==> src/rtl/rv_pkg.sv <==
// rv_pkg: shared core types, reset PC default and opcode constants
package rv_pkg;
  typedef enum logic [1:0] {
    ST_RESET = 2'd0,
    ST_FETCH = 2'd1,
    ST_HOLD  = 2'd2,
    ST_TRAP  = 2'd3
  } fetch_state_t;
  localparam logic [31:0] RESET_PC_DEFAULT = 32'h0000_0000;
  localparam logic [6:0] OP_LOAD   = 7'b0000011;
  localparam logic [6:0] OP_ITYPE  = 7'b0010011;
  localparam logic [6:0] OP_STORE  = 7'b0100011;
  localparam logic [6:0] OP_RTYPE  = 7'b0110011;
  localparam logic [6:0] OP_BRANCH = 7'b1100011;
  localparam logic [6:0] OP_JAL    = 7'b1101111;
endpackage

==> src/rtl/fetch_unit_pc_next.sv <==
// pc_next: next-PC selection between pc+4 and branch target, with target alignment check
module pc_next #(
  parameter int XLEN = 32
) (
  input  logic [XLEN-1:0] i_pc,
  input  logic            i_pc_src,
  input  logic [XLEN-1:0] i_imm_ext,
  output logic [XLEN-1:0] o_pc_plus4,
  output logic [XLEN-1:0] o_next_pc,
  output logic            o_misalign
);
  logic [XLEN-1:0] w_target;
  // Both sums wrap modulo 2^XLEN; the target is relative to the current pc
  always_comb begin
    o_pc_plus4 = i_pc + XLEN'(4);
    w_target   = i_pc + i_imm_ext;
    o_next_pc  = i_pc_src ? w_target : o_pc_plus4;
    o_misalign = i_pc_src && (w_target[1:0] != 2'b00);
  end
endmodule

==> src/rtl/fetch_unit.sv <==
// fetch_unit: PC register and single-outstanding instruction fetch over req/ack
module fetch_unit
  import rv_pkg::*;
#(
  parameter int              XLEN     = 32,
  parameter logic [XLEN-1:0] RESET_PC = XLEN'(RESET_PC_DEFAULT)
) (
  input  logic            clk,
  input  logic            rst_n,
  output logic            imemReq,
  output logic [XLEN-1:0] imemAddr,
  input  logic            imemAck,
  input  logic [31:0]     imemRdata,
  output logic            instrValid,
  input  logic            instrReady,
  output logic [31:0]     instr,
  output logic [XLEN-1:0] pc,
  output logic [XLEN-1:0] pcPlus4,
  input  logic            pcSrc,
  input  logic [XLEN-1:0] immExt,
  output logic            misaligned,
  output logic [31:0]     retired
);
  fetch_state_t    r_state;
  logic [XLEN-1:0] r_pc;
  logic [31:0]     r_instr;
  logic [31:0]     r_retired;
  logic            r_misaligned;
  logic [XLEN-1:0] w_next_pc;
  logic            w_misalign;

  pc_next #(.XLEN(XLEN)) u_pc_next (
    .i_pc       (r_pc),
    .i_pc_src   (pcSrc),
    .i_imm_ext  (immExt),
    .o_pc_plus4 (pcPlus4),
    .o_next_pc  (w_next_pc),
    .o_misalign (w_misalign)
  );

  // Moore outputs decoded from state and registers only
  always_comb begin
    imemReq    = r_state == ST_FETCH;
    instrValid = r_state == ST_HOLD;
    imemAddr   = r_pc;
    pc         = r_pc;
    instr      = r_instr;
    retired    = r_retired;
    misaligned = r_misaligned;
  end

  // Fetch FSM: fetch until ack, hold until consumed, trap on a misaligned taken target
  always_ff @(posedge clk or negedge rst_n) begin
    if (!rst_n) begin
      r_state      <= ST_RESET;
      r_pc         <= RESET_PC;
      r_instr      <= 32'h0;
      r_retired    <= 32'h0;
      r_misaligned <= 1'b0;
    end else begin
      case (r_state)
        ST_RESET: r_state <= ST_FETCH;
        ST_FETCH: if (imemAck) begin
          r_instr <= imemRdata;
          r_state <= ST_HOLD;
        end
        ST_HOLD: if (instrReady) begin
          r_retired <= r_retired + 32'd1;
          if (w_misalign) begin
            r_misaligned <= 1'b1;
            r_state      <= ST_TRAP;
          end else begin
            r_pc    <= w_next_pc;
            r_state <= ST_FETCH;
          end
        end
        default: r_state <= ST_TRAP;
      endcase
    end
  end
endmodule

==> config.mk <==
export PLATFORM = asap7
export DESIGN_NAME = fetch_unit
export DESIGN_NICKNAME = d
export VERILOG_FILES = /design/src/rtl/rv_pkg.sv /design/src/rtl/fetch_unit_pc_next.sv /design/src/rtl/fetch_unit.sv
export SDC_FILE = /design/constraint.sdc
export NUM_CORES = 1
export LEC_CHECK = 0
export ABC_AREA = 1
export BUFFER_PORTS_ARGS = -buffer_cell BUFx4_ASAP7_75t_R
export CORE_ASPECT_RATIO = 1.25
export CORE_MARGIN = 0.75
export CORE_UTILIZATION = 55
export CORNER = TC
export DETAILED_ROUTE_END_ITERATION = 7
export GPL_ROUTABILITY_DRIVEN = 1
export PLACE_DENSITY = 0.91
export RECOVER_POWER = 25
export SYNTH_ARGS = -nofsm -noshare
export SYNTH_HDL_FRONTEND = slang
export SYNTH_SLANG_ARGS = --single-unit
==> constraint.sdc <==
# times in ps, capacitances in fF
create_clock -name clk -period 570 [get_ports clk]
set_input_delay 85.5 -clock clk [delete_from_list [all_inputs] [get_ports clk]]
set_output_delay 85.5 -clock clk [all_outputs]
set_load 1 [all_outputs]
# ---- Word-level counts from Yosys, hierarchy flattened
# Cells that the tools add are included.
dict set report totals {
  ff_bits 99
  latch_bits 0
  mem_bits_rw 0
  romBits 0
  elab_cells 26
  memories 0
}
dict set report op_classes {
  addsub 3
  mul 0
  div 0
  n_lt_le_gt_ge 0
  n_eq_ne 4
  n_shift 0
  muxes 5
  n_bitwise 1
  reduce_logical 8
}
# cell count
set op_table {}
lappend op_table {{$add A32 B1 Y32 const B} 1}
lappend op_table {{$add A32 B3 Y32 const B} 1}
lappend op_table {{$add A32 B32 Y32} 1}
lappend op_table {{$mux W32} 1}
lappend op_table {{$mux W2} 3}
lappend op_table {{$pmux W2 S3} 1}
lappend op_table {{$reduce_and A2 Y1} 3}
lappend op_table {{$reduce_and A3 Y1} 2}
lappend op_table {{$ne A2 B1 Y1 const B} 2}
lappend op_table {{$eq A2 B1 Y1 const B} 1}
lappend op_table {{$eq A2 B2 Y1 const B} 1}
lappend op_table {{$logic_not A2 Y1} 1}
lappend op_table {{$reduce_bool A2 Y1} 1}
lappend op_table {{$logic_and A1 B1 Y1} 1}
lappend op_table {{$not A1 Y1} 1}

# ---- Depth between registers and ports, before layout
# Gate-level depths: netlist of run 1.
dict set report logic_depth {
  ltp_word 6
  mapped_depth 12
  mapped_depth_nobuf 11
}

# ---- Cells and area by module
# From an unflattened synthesis of run 1, not the netlist that was laid out.
dict set report unflattened {
  cells_unflattened 1232
  area_unflattened_um2 149.183
}
# mod n_inst cells_each area_each_um2 seq_area_each_um2
set modules_own_cells {}
lappend modules_own_cells {fetch_unit 1 548 77.012 37.529}
lappend modules_own_cells {pc_next 1 684 72.171 0.000}

# ---- Worst setup path after synthesis of run 1
# No wires, ideal clock.
dict set report synth_path {
  kind {register to register}
  start {register r_pc[1] (netlist: imemAddr[1])}
  end {register r_pc[11] (netlist: imemAddr[11])}
  arrival_ps 340.2
  required_ps 546.0
  path_slack_ps 205.8
  stages_incl_launch_ff 9
  n_path_buf 0
  period_less_slack_ps 364.2
  path_cell_list {DFFASRHQNx1 INVx1 FAx1 AO21x1 NAND2x1 NOR2x1 INVx1 AO21x1 OAI21x1}
}
dict set report synth_via {
  elab_chain_len 5
  word_cells_on_any_way 7
  classes_between {add/sub (2); mux (1); bitwise (1); reduce/logical (3)}
}
# item line_no
set synth_lines {}
lappend synth_lines {{start, declared} fetch_unit.sv:25} ;# logic [XLEN-1:0] r_pc;
lappend synth_lines {{start signal, assigned} fetch_unit.sv:73} ;# r_pc <= w_next_pc;
lappend synth_lines {{$add A32 B32 Y32} fetch_unit_pc_next.sv:16} ;# w_target = i_pc + i_imm_ext;
lappend synth_lines {{$reduce_bool A2 Y1} fetch_unit_pc_next.sv:18} ;# o_misalign = i_pc_src && (w_target[1:0] != 2'b00);
lappend synth_lines {{$logic_and A1 B1 Y1} fetch_unit_pc_next.sv:18}
lappend synth_lines {{$not A1 Y1 (no source line)} n/a}
lappend synth_lines {{$reduce_and A3 Y1 (no source line)} n/a}
# Several ways; a longest one is shown, not always the timed one.
# A chain may end at the register's enable or synchronous reset.

# ---- Worst setup path in the final report of run 1
dict set report layout_path {
  start {register r_pc[2] (netlist: imemAddr[2])}
  end {output pcPlus4[30]}
}
dict set report layout_via {
  elab_chain_len 1
}
# item line_no
set layout_lines {}
lappend layout_lines {{$add A32 B3 Y32} fetch_unit_pc_next.sv:15} ;# o_pc_plus4 = i_pc + XLEN'(4);
lappend layout_lines {{end, declared} fetch_unit.sv:18} ;# output logic [XLEN-1:0] pcPlus4,
# No other way between the ends.

==> summary by stage, run 1 <==
Synth
Sorting the synthesized cells by how often they occur yields 149 x NOR2x1_ASAP7_75t_R, 145 x INVx1_ASAP7_75t_R, 105 x NAND2x1_ASAP7_75t_R. The share of flip-flops with an asynchronous set or reset after synthesis is 1.00. The most used flip-flop cell after synthesis is DFFASRHQNx1_ASAP7_75t_R. The fraction of post-synthesis cell area in the top cell type by area is 0.290.

In this run, synthesis produced a sequential element count of 99. The proportion of synthesized chip area in sequential cells is 0.290. The number of distinct standard cells referenced by the synthesized netlist is 39. The mean instance size in the synthesized netlist is 0.122 um^2. Of all cell types, the one taking the most synthesized area is DFFASRHQNx1_ASAP7_75t_R. Yosys attributes the largest share of cell area to DFFASRHQNx1_ASAP7_75t_R 29%, NOR2x1_ASAP7_75t_R 10%, XOR2x2_ASAP7_75t_R 8.2%. The most common cell in the synthesized netlist is NOR2x1_ASAP7_75t_R. The synthesized area is 130 um^2. The number of cells produced by synthesis is 1058.

For this run, the number of Yosys warnings is 1.

STA
Setup violations remaining at the end of the flow were counted as 0. The portion of the clock cycle consumed by the worst path in the final layout is 0.887. The number of max-slew violations in the final report was 84.

The worst path meets setup with 64.5 ps of slack. Derived from the worst setup path, the maximum achievable clock frequency is 1.98 GHz. Hold timing on the final database bottoms out at a slack of 35.8 ps. The final hold violation count is 0.

The remaining max-slew budget at the tightest pin is -0.376. Subtracting the final worst setup slack from the clock period gives 506 ps. The worst clock skew is 6.52 ps. At the pin with the least slew margin, the transition time is 440 ps. Setup repair after global routing left no endpoint under its margin.

The accumulated negative setup slack is 0 ps.

Finish
The final non-filler cell total is 1474. The repair_antennas step left the layout with diodes totalling 0. The number of nets in the final layout is 1413. The total non-filler cell area in the finished layout is 159 um^2. The signed area change from the synthesized netlist to the final layout is 23.0%. The number of fill cells is 1196.

In the final layout, the share of cells above drive strength 1 is 0.326.

Setup path
STA classifies the critical path endpoint as an output port. The critical path data arrival time is 420 ps. Along the worst path, the maximum fanout reaches 8. The worst setup path is of the register to output port kind.

For the worst setup path, the data required time is 485 ps. The startpoint type of the worst setup path is a register. The slack of the worst reg-to-reg path is 165 ps. The cell depth of the worst flop-to-flop path is 8.

Run status
The final reports fail on max-slew violations. The run finished, with violations left.

Pwr
Across the VDD grid, the largest voltage drop is 0.00407 V. The total power per unit cell area is 10100 mW/mm^2. For this design the static power due to leakage is 0.123 uW.

Worst hold path
The worst min-delay path class is primary input to register. The worst hold path was traced through 2 stages.

Clock network
The number of instances resized during post-cts repair is 0. The number of sinks driven by the clock tree is 99. The cell sitting at the root of the clock tree is a BUFx4_ASAP7_75t_R. Clock-pin slew was measured on the worst setup and hold paths at 37 ps. The TritonCTS buffer count is 9.

The cts-stage hold buffer count is 0. The CTS H-tree depth is 3. TritonCTS built the clock tree. The setup fix buffers added after clock tree synthesis is 0. The latest clock arrival within the worst-skew pair is 70 ps. The longest clock path from root to sink contains 2 buffers.

Drt
The violation count after the first detailed-route iteration is 183. The count of nets left with antenna violations once routing finished came out at 0. The average wire per cell in the routed design is 1.97 um. Summing over every cut layer, the via total after detailed routing is 9818. The pre-antenna-repair detailed-routing pass consisted of 4 iterations. The number of vias per cell is 6.66.

After detailed routing, the number of remaining DRC violations is 0. After detailed routing, the total wire length is 2910 um.

Die
The floorplan step defined a die boundary enclosing 284 um^2. The number of top-level pins is 232. The placeable core region is 233 um^2.

The die is 15.2 um wide. The die is 18.7 um tall. The number of standard-cell rows in the floorplan is 63.

The effective utilization at floorplan is 0.555.

Placement
Input and output buffers added on the ports amount to 231. The wire-length estimate of the detail-placed layout is 2410 um. The last weighted congestion value of the routability-driven placer is 0.564. In this run the cell area measured after placement is 157 um^2. The post-place setup slack is 141 ps.

In this run, placement finished with an instance count of 1458.

GRT
The global-route wire length before repair is 4590 um. The number of global-route vias before repair is 9676. The overall fraction of global-route tracks in use is 0.126. Summed over all layers, the global routing overflow is 0. The pin count of the biggest net entering global routing is 84.

Run
Max-cap violations in this run came to 0.
[metal layers]
metal  vias up  routed length [um]  GRT usage
M1        3777                   -          -
M2        5250                 888      0.248
M3         645                1580      0.292
M4         146                 300     0.0302
M5           0                 140     0.0348
M6           0                   0          0
M7           -                   0          0
[cells by family (layout without fill, tap and decap cells)]
| logic type | after synthesis | in the layout | share of synthesized area |
|---|---|---|---|
| fa+ha+maj | 2 | 2 | 0.00259 |
| simple gates | 372 | 372 | 0.276 |
| other cells | 1 | 99 | 0.000338 |
| compound gates | 266 | 266 | 0.228 |
| xor+xnor | 82 | 82 | 0.102 |
| flops | 99 | 99 | 0.290 |
| buf+inv | 236 | 428 | 0.101 |
[sequential cells by signal, indices dropped and copies added, names as in the netlist]
name and cells:
imemAddr 32, instr 32, retired 32, r_state 2
misaligned 1
[cells in the final DEF (no fill, tap or decap), types with 2 or more instances in the layout]
| master | Yosys | final |
|---|---|---|
| XOR2x2_ASAP7_75t_R | 66 | 66 |
| INVx2_ASAP7_75t_R | 26 | 26 |
| BUFx4_ASAP7_75t_R | 0 | 239 |
| OR2x2_ASAP7_75t_R | 4 | 4 |
| AO21x1_ASAP7_75t_R | 64 | 64 |
| NAND2x1_ASAP7_75t_R | 105 | 105 |
| INVx1_ASAP7_75t_R | 145 | 145 |
| INVx5_ASAP7_75t_R | 1 | 2 |
| NOR2x1_ASAP7_75t_R | 149 | 149 |
| AOI22x1_ASAP7_75t_R | 14 | 14 |
| BUFx2_ASAP7_75t_R | 49 | 2 |
| NOR3x1_ASAP7_75t_R | 6 | 6 |
| XNOR2x2_ASAP7_75t_R | 16 | 16 |
| AND2x2_ASAP7_75t_R | 35 | 35 |
| OA21x2_ASAP7_75t_R | 15 | 15 |
| BUFx3_ASAP7_75t_R | 7 | 5 |
| NOR3x2_ASAP7_75t_R | 3 | 3 |
| INVx3_ASAP7_75t_R | 2 | 2 |
| AND4x1_ASAP7_75t_R | 7 | 7 |
| NAND3x1_ASAP7_75t_R | 10 | 10 |
| OAI21x1_ASAP7_75t_R | 89 | 89 |
| TIEHIx1_ASAP7_75t_R | 1 | 99 |
| AO22x1_ASAP7_75t_R | 5 | 5 |
| AND3x1_ASAP7_75t_R | 33 | 33 |
| NAND3x2_ASAP7_75t_R | 3 | 3 |
| NOR2x2_ASAP7_75t_R | 8 | 8 |
| NAND2x2_ASAP7_75t_R | 2 | 2 |
| DFFASRHQNx1_ASAP7_75t_R | 99 | 99 |
| OR3x1_ASAP7_75t_R | 2 | 2 |
| AO221x1_ASAP7_75t_R | 4 | 4 |
| OR4x1_ASAP7_75t_R | 2 | 2 |
| AOI21x1_ASAP7_75t_R | 74 | 74 |
| CKINVDCx8_ASAP7_75t_R | 0 | 2 |
[worst max-delay path, stage by stage (launching register included)]
cell and delay [ps]:
DFFASRHQNx1_ASAP7_75t_R 107, NOR2x2_ASAP7_75t_R 46, NAND2x2_ASAP7_75t_R 36, NOR3x2_ASAP7_75t_R 27
NAND3x2_ASAP7_75t_R 36, NOR3x2_ASAP7_75t_R 27, XOR2x2_ASAP7_75t_R 41, BUFx4_ASAP7_75t_R 26
[where the power goes]
group	switching [uW]	internal, uW
Combinational	561	527
Clock	91.3	40.8
Sequential	99.6	297
[final cells by class]
type                       count  area, um^2  share of cell area
sequential                    99        37.5               0.236
tie                           99        4.33              0.0272
clock buffer                   9       0.919             0.00577
inverter                     175        8.19              0.0514
tap                          126        3.67              0.0231
multi-input combinational    722        78.9               0.495
timing repair buffer         237        24.1               0.151
clock inverter                 7        1.72              0.0108
[stage by stage]
step                      utilization  power (uW)
after floorplan                     -        1190
after global placement          0.672        1480
after detailed placement        0.672        1490
after CTS                       0.683        1620
after global routing            0.683        1680
final                           0.683        1620
[worst paths after layout]
check,endpoint,from
setup / recovery,pcPlus4[30],imemAddr[2]
hold / removal,instr[27],imemRdata[27]
setup reg to reg,imemAddr[29],imemAddr[1]
hold reg to reg,misaligned,misaligned
max in group asynchronous,retired[14],rst_n
min in group asynchronous,imemAddr[15],rst_n
Power figures use the tool's default switching activity.
==> inputs of run 2 (changes only) <==
- CORE_UTILIZATION: 55 -> 61
- PLACE_DENSITY: 0.91 -> 0.95
==> run 2 against run 1 <==
Effect of this change: the run now ends clean; critical endpoint unchanged; design area is 0.11% lower; critical path type unchanged; highest routed layer unchanged; hold slack worse by 3.2 ps; global-route usage is 1.3 points higher; maximum frequency is 0.41% lower; via count is 2.0% higher.
==> summary by stage, run 2 (same netlist as run 1, synthesis figures left out) <==
Setup path
The destination of the critical timing path is pcPlus4[30] (unchanged). The top fanout value on the critical path was 8 (unchanged). The data required time of the worst path came to 485 ps (about the same). The number of logic stages on the critical path including buffering is 7 (unchanged).

The cell depth of the worst flop-to-flop path was 8 (unchanged). The count of buffering cells on the critical path with inverters included is 1 (unchanged). The critical path data arrival time is 422 ps (was 420 ps).

Worst-path cell chain: NOR2x2 > NAND2x2 > NOR3x2 > NAND3x2 > NOR3x2 > XOR2x2 > BUFx4 (unchanged). The start-to-end type of the worst setup path is register to output port (unchanged). The slack of the worst reg-to-reg path is 159 ps (was 165 ps).

The sort of element at the end of the critical path is an output port (unchanged). The cell type group with the largest total delay on the critical path was simple AND/OR/NAND/NOR gates (unchanged). The worst reg2reg path startpoint is imemAddr[1] (unchanged). The startpoint of the worst setup timing path is imemAddr[2] (unchanged). The worst-path cell with the longest stage delay is DFFASRHQNx1_ASAP7_75t_R (unchanged). The startpoint type of the worst setup path was a register (unchanged). The maximum cell stage delay along the critical path is 106 ps (was 107 ps). The end of the worst register-to-register path is imemAddr[29] (unchanged). The cell seen most often among critical-path stages is NOR3x2_ASAP7_75t_R (unchanged).

Die
The die extent in y is 17.8 um (was 18.7 um). The number of top-level pins was 232 (unchanged). The number of standard-cell rows in the floorplan is 60 (was 63). The effective utilization at floorplan came to 0.614 (was 0.555). The die footprint came to 259 um^2 (was 284 um^2).

The die span in x was 14.5 um (was 15.2 um). The placeable core region is 211 um^2 (was 233 um^2).

STA
The maximum frequency from static timing analysis is 1.97 GHz (was 1.98 GHz). The accumulated negative setup slack is 0 ps (unchanged). The final setup violation count is 0 (unchanged). The final hold slack is 32.7 ps (was 35.8 ps). The post-layout minimum cycle time came to 508 ps (was 506 ps). The number of max-slew violations in the final report is 0 (was 84). Setup repair after global routing missed its margin: false (unchanged). The transition at the pin with the smallest max-transition slack came to 319 ps (was 440 ps).

The remaining max-slew budget at the tightest pin came to 0.00453 (was -0.376). The worst clock skew is 7.22 ps (was 6.52 ps). The final hold violation count came to 0 (unchanged). The portion of the clock cycle consumed by the worst path in the final layout is 0.891 (was 0.887).

Placement
The instance count after placement with tap cells included was 1452 (was 1458). The detailed placer's ending HPWL is 2370 um (was 2410 um). The last weighted congestion value of the routability-driven placer is 0.559 (was 0.564). The count of buffers inserted at the top-level ports came to 231 (unchanged).

Clock network
The cts-stage hold buffer count is 0 (unchanged). The CTS H-tree depth was 3 (unchanged). The master cell of the clock root buffer is BUFx4_ASAP7_75t_R (unchanged). The clock slew seen by the registers of the worst setup and hold paths came to 39 ps (was 37 ps). The number of sinks driven by the clock tree is 99 (unchanged).

The number of instances resized during post-cts repair came to 0 (unchanged). The TritonCTS clock tree is built (unchanged). The setup fix buffers added after clock tree synthesis was 0 (unchanged).

The latest clock arrival within the worst-skew pair was 73 ps (was 70 ps). The maximum root-to-sink buffer count is 2 (unchanged). The TritonCTS buffer count is 9 (unchanged).

Finish
The number of fill cells is 1003 (was 1196). The number of nets in the final layout is 1413 (unchanged). The share of final-layout standard cells stronger than drive strength 1 is 0.326 (unchanged). The number of antenna cells inserted is 0 (unchanged).

Commonest cells after routing, fill and taps aside: 239 x BUFx4_ASAP7_75t_R, 149 x NOR2x1_ASAP7_75t_R, 145 x INVx1_ASAP7_75t_R (unchanged). The final non-filler cell total is 1468 (was 1474). The commonest non-fill, non-tap cell in the layout is BUFx4_ASAP7_75t_R (unchanged). The signed area change from the synthesized netlist to the final layout is 22.8% (was 23.0%).

Worst hold path
The worst min-delay path class is primary input to register (unchanged). The beginning of the worst hold path is imemRdata[23] (was imemRdata[27]).

Drt
The violation count after the first detailed-route iteration is 93 (was 183). The number of vias per cell was 6.82 (was 6.66). The routed length on M4 is 310 um (was 300 um). The wire length on M2 is 871 um (was 888 um).

The sum of M3 wire segment lengths after detailed routing came to 1590 um (was 1580 um). The first-pass iteration count of the detailed router is 3 (was 4). The number of design rule violations left after detail routing was 0 (unchanged).

The count of antenna-violating nets left after detailed routing is 0 (unchanged). The detailed-route wire length came to 2900 um (was 2910 um). The overall via count from detail_route is 10011 (was 9818). The highest metal layer used by the detailed router is M5 (unchanged).

The average wire per cell in the routed design is 1.98 um (was 1.97 um).

Pwr
The total leakage power came to 0.123 uW (unchanged). The worst ir drop on vdd is 0.00354 V (was 0.00407 V). The total power per unit cell area is 10200 mW/mm^2 (was 10100 mW/mm^2).

The overall power after layout was 1620 uW (about the same).

GRT
The total congestion overflow after global routing is 0 (unchanged). The pin count of the biggest net entering global routing is 66 (was 84). The number of global-route vias before repair was 9641 (was 9676). The overall fraction of global-route tracks in use is 0.139 (was 0.126).

The global-route wire length before repair is 4640 um (was 4590 um).

Run
The total of max-cap violations is 0 (unchanged).

Run status
Result of the run: finished, final reports clean (was finished, violations left).
[run 2: worst min-delay path by stage]
stage | slack [ps] | end | cells after the start
finish | 33 | instr[23] | 2
global route | 28 | instr[26] | 2
CTS | 33 | instr[23] | 2
detailed placement | 59 | misaligned | 1
global placement | 57 | misaligned | 1
floorplan | 54 | misaligned | 1
[run 2: where the power goes]
group	switching, uW	total, uW	internal, uW
Clock	93.0	134	40.8
Sequential	100	396	296
Combinational	562	1090	527
[run 2: per-stage QoR]
stage	util	setup slack (ps)	cell area (um^2)
2_1_floorplan	-	206	134
3_3_place_gp	0.742	146	157
3_5_place_dp	0.742	139	157
4_1_cts	0.755	66.3	159
5_1_grt	0.755	45.9	159
6_report	0.755	62.4	159
[run 2: worst reg2reg max path, delay by kind of cell (launching register included)]
family,cells,stage delay [ps]
adder cells (fa/ha/maj),1,78
AND/OR/NAND/NOR,3,82
AO/OA/AOI/OAI,2,46
buffers and inverters,2,103
flip-flops,1,82
[run 2: metal layers]
layer | vias up | track usage
M3 | 715 | 0.317
M6 | 0 | 0
M4 | 153 | 0.0389
M2 | 5364 | 0.275
M5 | 0 | 0.0389
M1 | 3779 | -
M7 | - | 0
[run 2: layout make-up]
cell class / count / area, um^2 / area share
Clock buffer: 9 / 0.919 / 0.00577
Clock inverter: 7 / 1.72 / 0.0108
Inverter: 175 / 8.19 / 0.0515
Multi-Input combinational cell: 722 / 78.9 / 0.496
Sequential cell: 99 / 37.5 / 0.236
Tap cell: 120 / 3.50 / 0.0220
Tie cell: 99 / 4.33 / 0.0272
Timing Repair Buffer: 237 / 24.1 / 0.151
==> inputs of run 3 (changes only) <==
- CORE_UTILIZATION: 61 -> 50
- PLACE_DENSITY: 0.95 -> 0.85
==> run 3 against run 2 <==
Effect of this change: the run now ends with max-slew violations unresolved; routed wire length up 0.45%; critical path depth unchanged; clock-buffer cell count up 2; non-clock buffer count up 1; sequential cell count unchanged; sequential share of layout area about the same; maximum frequency up 0.26%; combinational power about the same; core utilization down 13 points; sequential power about the same; critical path type unchanged; critical endpoint unchanged; highest routed layer unchanged.
==> summary by stage, run 3 (same netlist as run 1, synthesis figures left out) <==
Run status
Result of the run: finished, violations left (was finished, final reports clean). The final reports fail on max-slew violations.

Setup path
The worst reg2reg path startpoint is imemAddr[1] (unchanged). The start-to-end type of the worst setup path is register to output port (unchanged). The critical path data arrival time is 421 ps (was 422 ps).

The top fanout value on the critical path is 8 (unchanged). The count of buffering cells on the critical path with inverters included is 1 (unchanged). The cell type group with the largest total delay on the critical path is simple AND/OR/NAND/NOR gates (unchanged). Worst-path cell chain: NOR2x2 > NAND2x2 > NOR3x2 > NAND3x2 > NOR3x2 > XOR2x2 > BUFx4 (unchanged). The data required time of the worst path is 485 ps (about the same).

The sort of element at the end of the critical path is an output port (unchanged). The startpoint type of the worst setup path is a register (unchanged). The end of the worst register-to-register path is imemAddr[4] (was imemAddr[29]). The cell depth of the worst flop-to-flop path came to 8 (unchanged). The slack of the worst reg-to-reg path is 123 ps (was 159 ps).

The worst-path cell with the longest stage delay is DFFASRHQNx1_ASAP7_75t_R (unchanged). The cell seen most often among critical-path stages is NOR3x2_ASAP7_75t_R (unchanged). The maximum cell stage delay along the critical path is 104 ps (was 106 ps).

Finish
The final non-filler cell total is 1480 (was 1468). The number of antenna cells inserted came to 0 (unchanged). The number of nets in the final layout is 1414 (was 1413). The share of final-layout standard cells stronger than drive strength 1 is 0.326 (unchanged). The commonest non-fill, non-tap cell in the layout is BUFx4_ASAP7_75t_R (unchanged). The signed area change from the synthesized netlist to the final layout is 22.7% (was 22.8%). Commonest cells after routing, fill and taps aside: 239 x BUFx4_ASAP7_75t_R, 149 x NOR2x1_ASAP7_75t_R, 145 x INVx1_ASAP7_75t_R (unchanged).

Worst hold path
The endpoint of the worst hold path is instr[5] (was instr[23]). The beginning of the worst hold path is imemRdata[5] (was imemRdata[23]). The worst min-delay path class was primary input to register (unchanged). The hold-critical path depth is 2 (unchanged).

Drt
The sum of M3 wire segment lengths after detailed routing came to 1550 um (was 1590 um). The detailed-route wire length is 2920 um (was 2900 um). The count of antenna-violating nets left after detailed routing came to 0 (unchanged).

The number of vias per cell came to 6.66 (was 6.82). The overall via count from detail_route was 9860 (was 10011). The average wire per cell in the routed design came to 1.97 um (was 1.98 um).

The number of design rule violations left after detail routing was 0 (unchanged). The violation count after the first detailed-route iteration came to 145 (was 93). The wire length on M2 came to 909 um (was 871 um). The first-pass iteration count of the detailed router is 4 (was 3). The routed length on M4 is 291 um (was 310 um).

Pwr
The total power per unit cell area is 10100 mW/mm^2 (was 10200 mW/mm^2). The worst ir drop on vdd came to 0.00250 V (was 0.00354 V). The total leakage power was 0.123 uW (about the same).

Clock network
The TritonCTS clock tree is built (unchanged). The latest clock arrival within the worst-skew pair is 69 ps (was 73 ps). The TritonCTS buffer count was 9 (unchanged). The cts-stage hold buffer count is 0 (unchanged). The master cell of the clock root buffer was BUFx4_ASAP7_75t_R (unchanged). The number of instances resized during post-cts repair is 0 (unchanged). The number of sinks driven by the clock tree is 99 (unchanged). The setup fix buffers added after clock tree synthesis is 0 (unchanged).

The clock slew seen by the registers of the worst setup and hold paths is 32 ps (was 39 ps). The CTS H-tree depth is 3 (unchanged). The maximum root-to-sink buffer count came to 2 (unchanged).

STA
The accumulated negative setup slack is 0 ps (unchanged). The portion of the clock cycle consumed by the worst path in the final layout is 0.888 (was 0.891). The remaining max-slew budget at the tightest pin was -0.173 (was 0.00453). The maximum frequency from static timing analysis is 1.98 GHz (was 1.97 GHz). The number of max-slew violations in the final report is 78 (was 0).

The post-layout minimum cycle time was 506 ps (was 508 ps). Setup repair after global routing missed its margin: false (unchanged). The final setup violation count came to 0 (unchanged).

The final hold violation count is 0 (unchanged). The transition at the pin with the smallest max-transition slack is 375 ps (was 319 ps). The worst clock skew came to 5.24 ps (was 7.22 ps).

Die
The effective utilization at floorplan is 0.506 (was 0.614). The number of standard-cell rows in the floorplan is 66 (was 60). The number of top-level pins is 232 (unchanged). The die footprint is 310 um^2 (was 259 um^2).

The die extent in y came to 19.5 um (was 17.8 um). The die span in x is 15.9 um (was 14.5 um). The placeable core region is 256 um^2 (was 211 um^2).

Placement
The last weighted congestion value of the routability-driven placer is 0.582 (was 0.559). The count of buffers inserted at the top-level ports is 231 (unchanged). The detailed placer's ending HPWL is 2450 um (was 2370 um). The instance count after placement with tap cells included is 1465 (was 1452).

GRT
The number of global-route vias before repair is 9734 (was 9641). The pin count of the biggest net entering global routing is 78 (was 66). The total congestion overflow after global routing is 0 (unchanged). The global-route wire length before repair is 4690 um (was 4640 um). The overall fraction of global-route tracks in use is 0.118 (was 0.139).

Run
The total of max-cap violations is 0 (unchanged).
-- run 3: changes by cell type in the layout (fill, tap and decap cells not counted), sizes merged --
cell	previous run	this run
CKINVDC	4	1
BUF	246	249
-- run 3: per-layer routing --
metal | share of wire | global-route usage | vias up
M1 | - | - | 3779
M2 | 0.31 | 0.230 | 5269
M3 | 0.53 | 0.261 | 631
M4 | 0.10 | 0.0386 | 181
M5 | 0.057 | 0.0428 | 0
M6 | 0 | 0 | 0
M7 | 0 | 0 | -
-- run 3: how the worst max path moves through the flow --
stage / end / slack, ps / depth (start not counted) / start
after floorplan: imemAddr[11] / 206 / 8 / imemAddr[1]
after global placement: imemAddr[4] / 117 / 10 / immExt[0]
after detailed placement: imemAddr[4] / 111 / 10 / immExt[0]
after CTS: pcPlus4[30] / 61 / 7 / imemAddr[2]
after global routing: pcPlus4[31] / 46 / 8 / imemAddr[2]
final: pcPlus4[30] / 64 / 7 / imemAddr[2]
-- run 3: cell type report --
class | instances | area [um^2]
Timing Repair Buffer | 238 | 24.3
Multi-Input combinational cell | 722 | 78.9
Fill cell | 1359 | 97.0
Clock buffer | 11 | 1.30
Sequential cell | 99 | 37.5
Clock inverter | 4 | 0.612
Tap cell | 132 | 3.85
Inverter | 175 | 8.19
Tie cell | 99 | 4.33
-- run 3: power by group --
part	internal, uW	switching, uW
clock	46.2	74.4
sequential	297	101
combinational	527	557
-- run 3: per-stage QoR --
step	cell area [um^2]	total power (uW)	util	hold slack (ps)	worst slack (ps)
6_report	159	1600	0.621	38.6	63.7
2_1_floorplan	134	1190	-	53.8	206
5_1_grt	159	1670	0.621	31.3	45.5
4_1_cts	159	1610	0.621	36.4	61.2
3_5_place_dp	157	1490	0.614	56.3	111
3_3_place_gp	157	1480	0.614	56.0	117
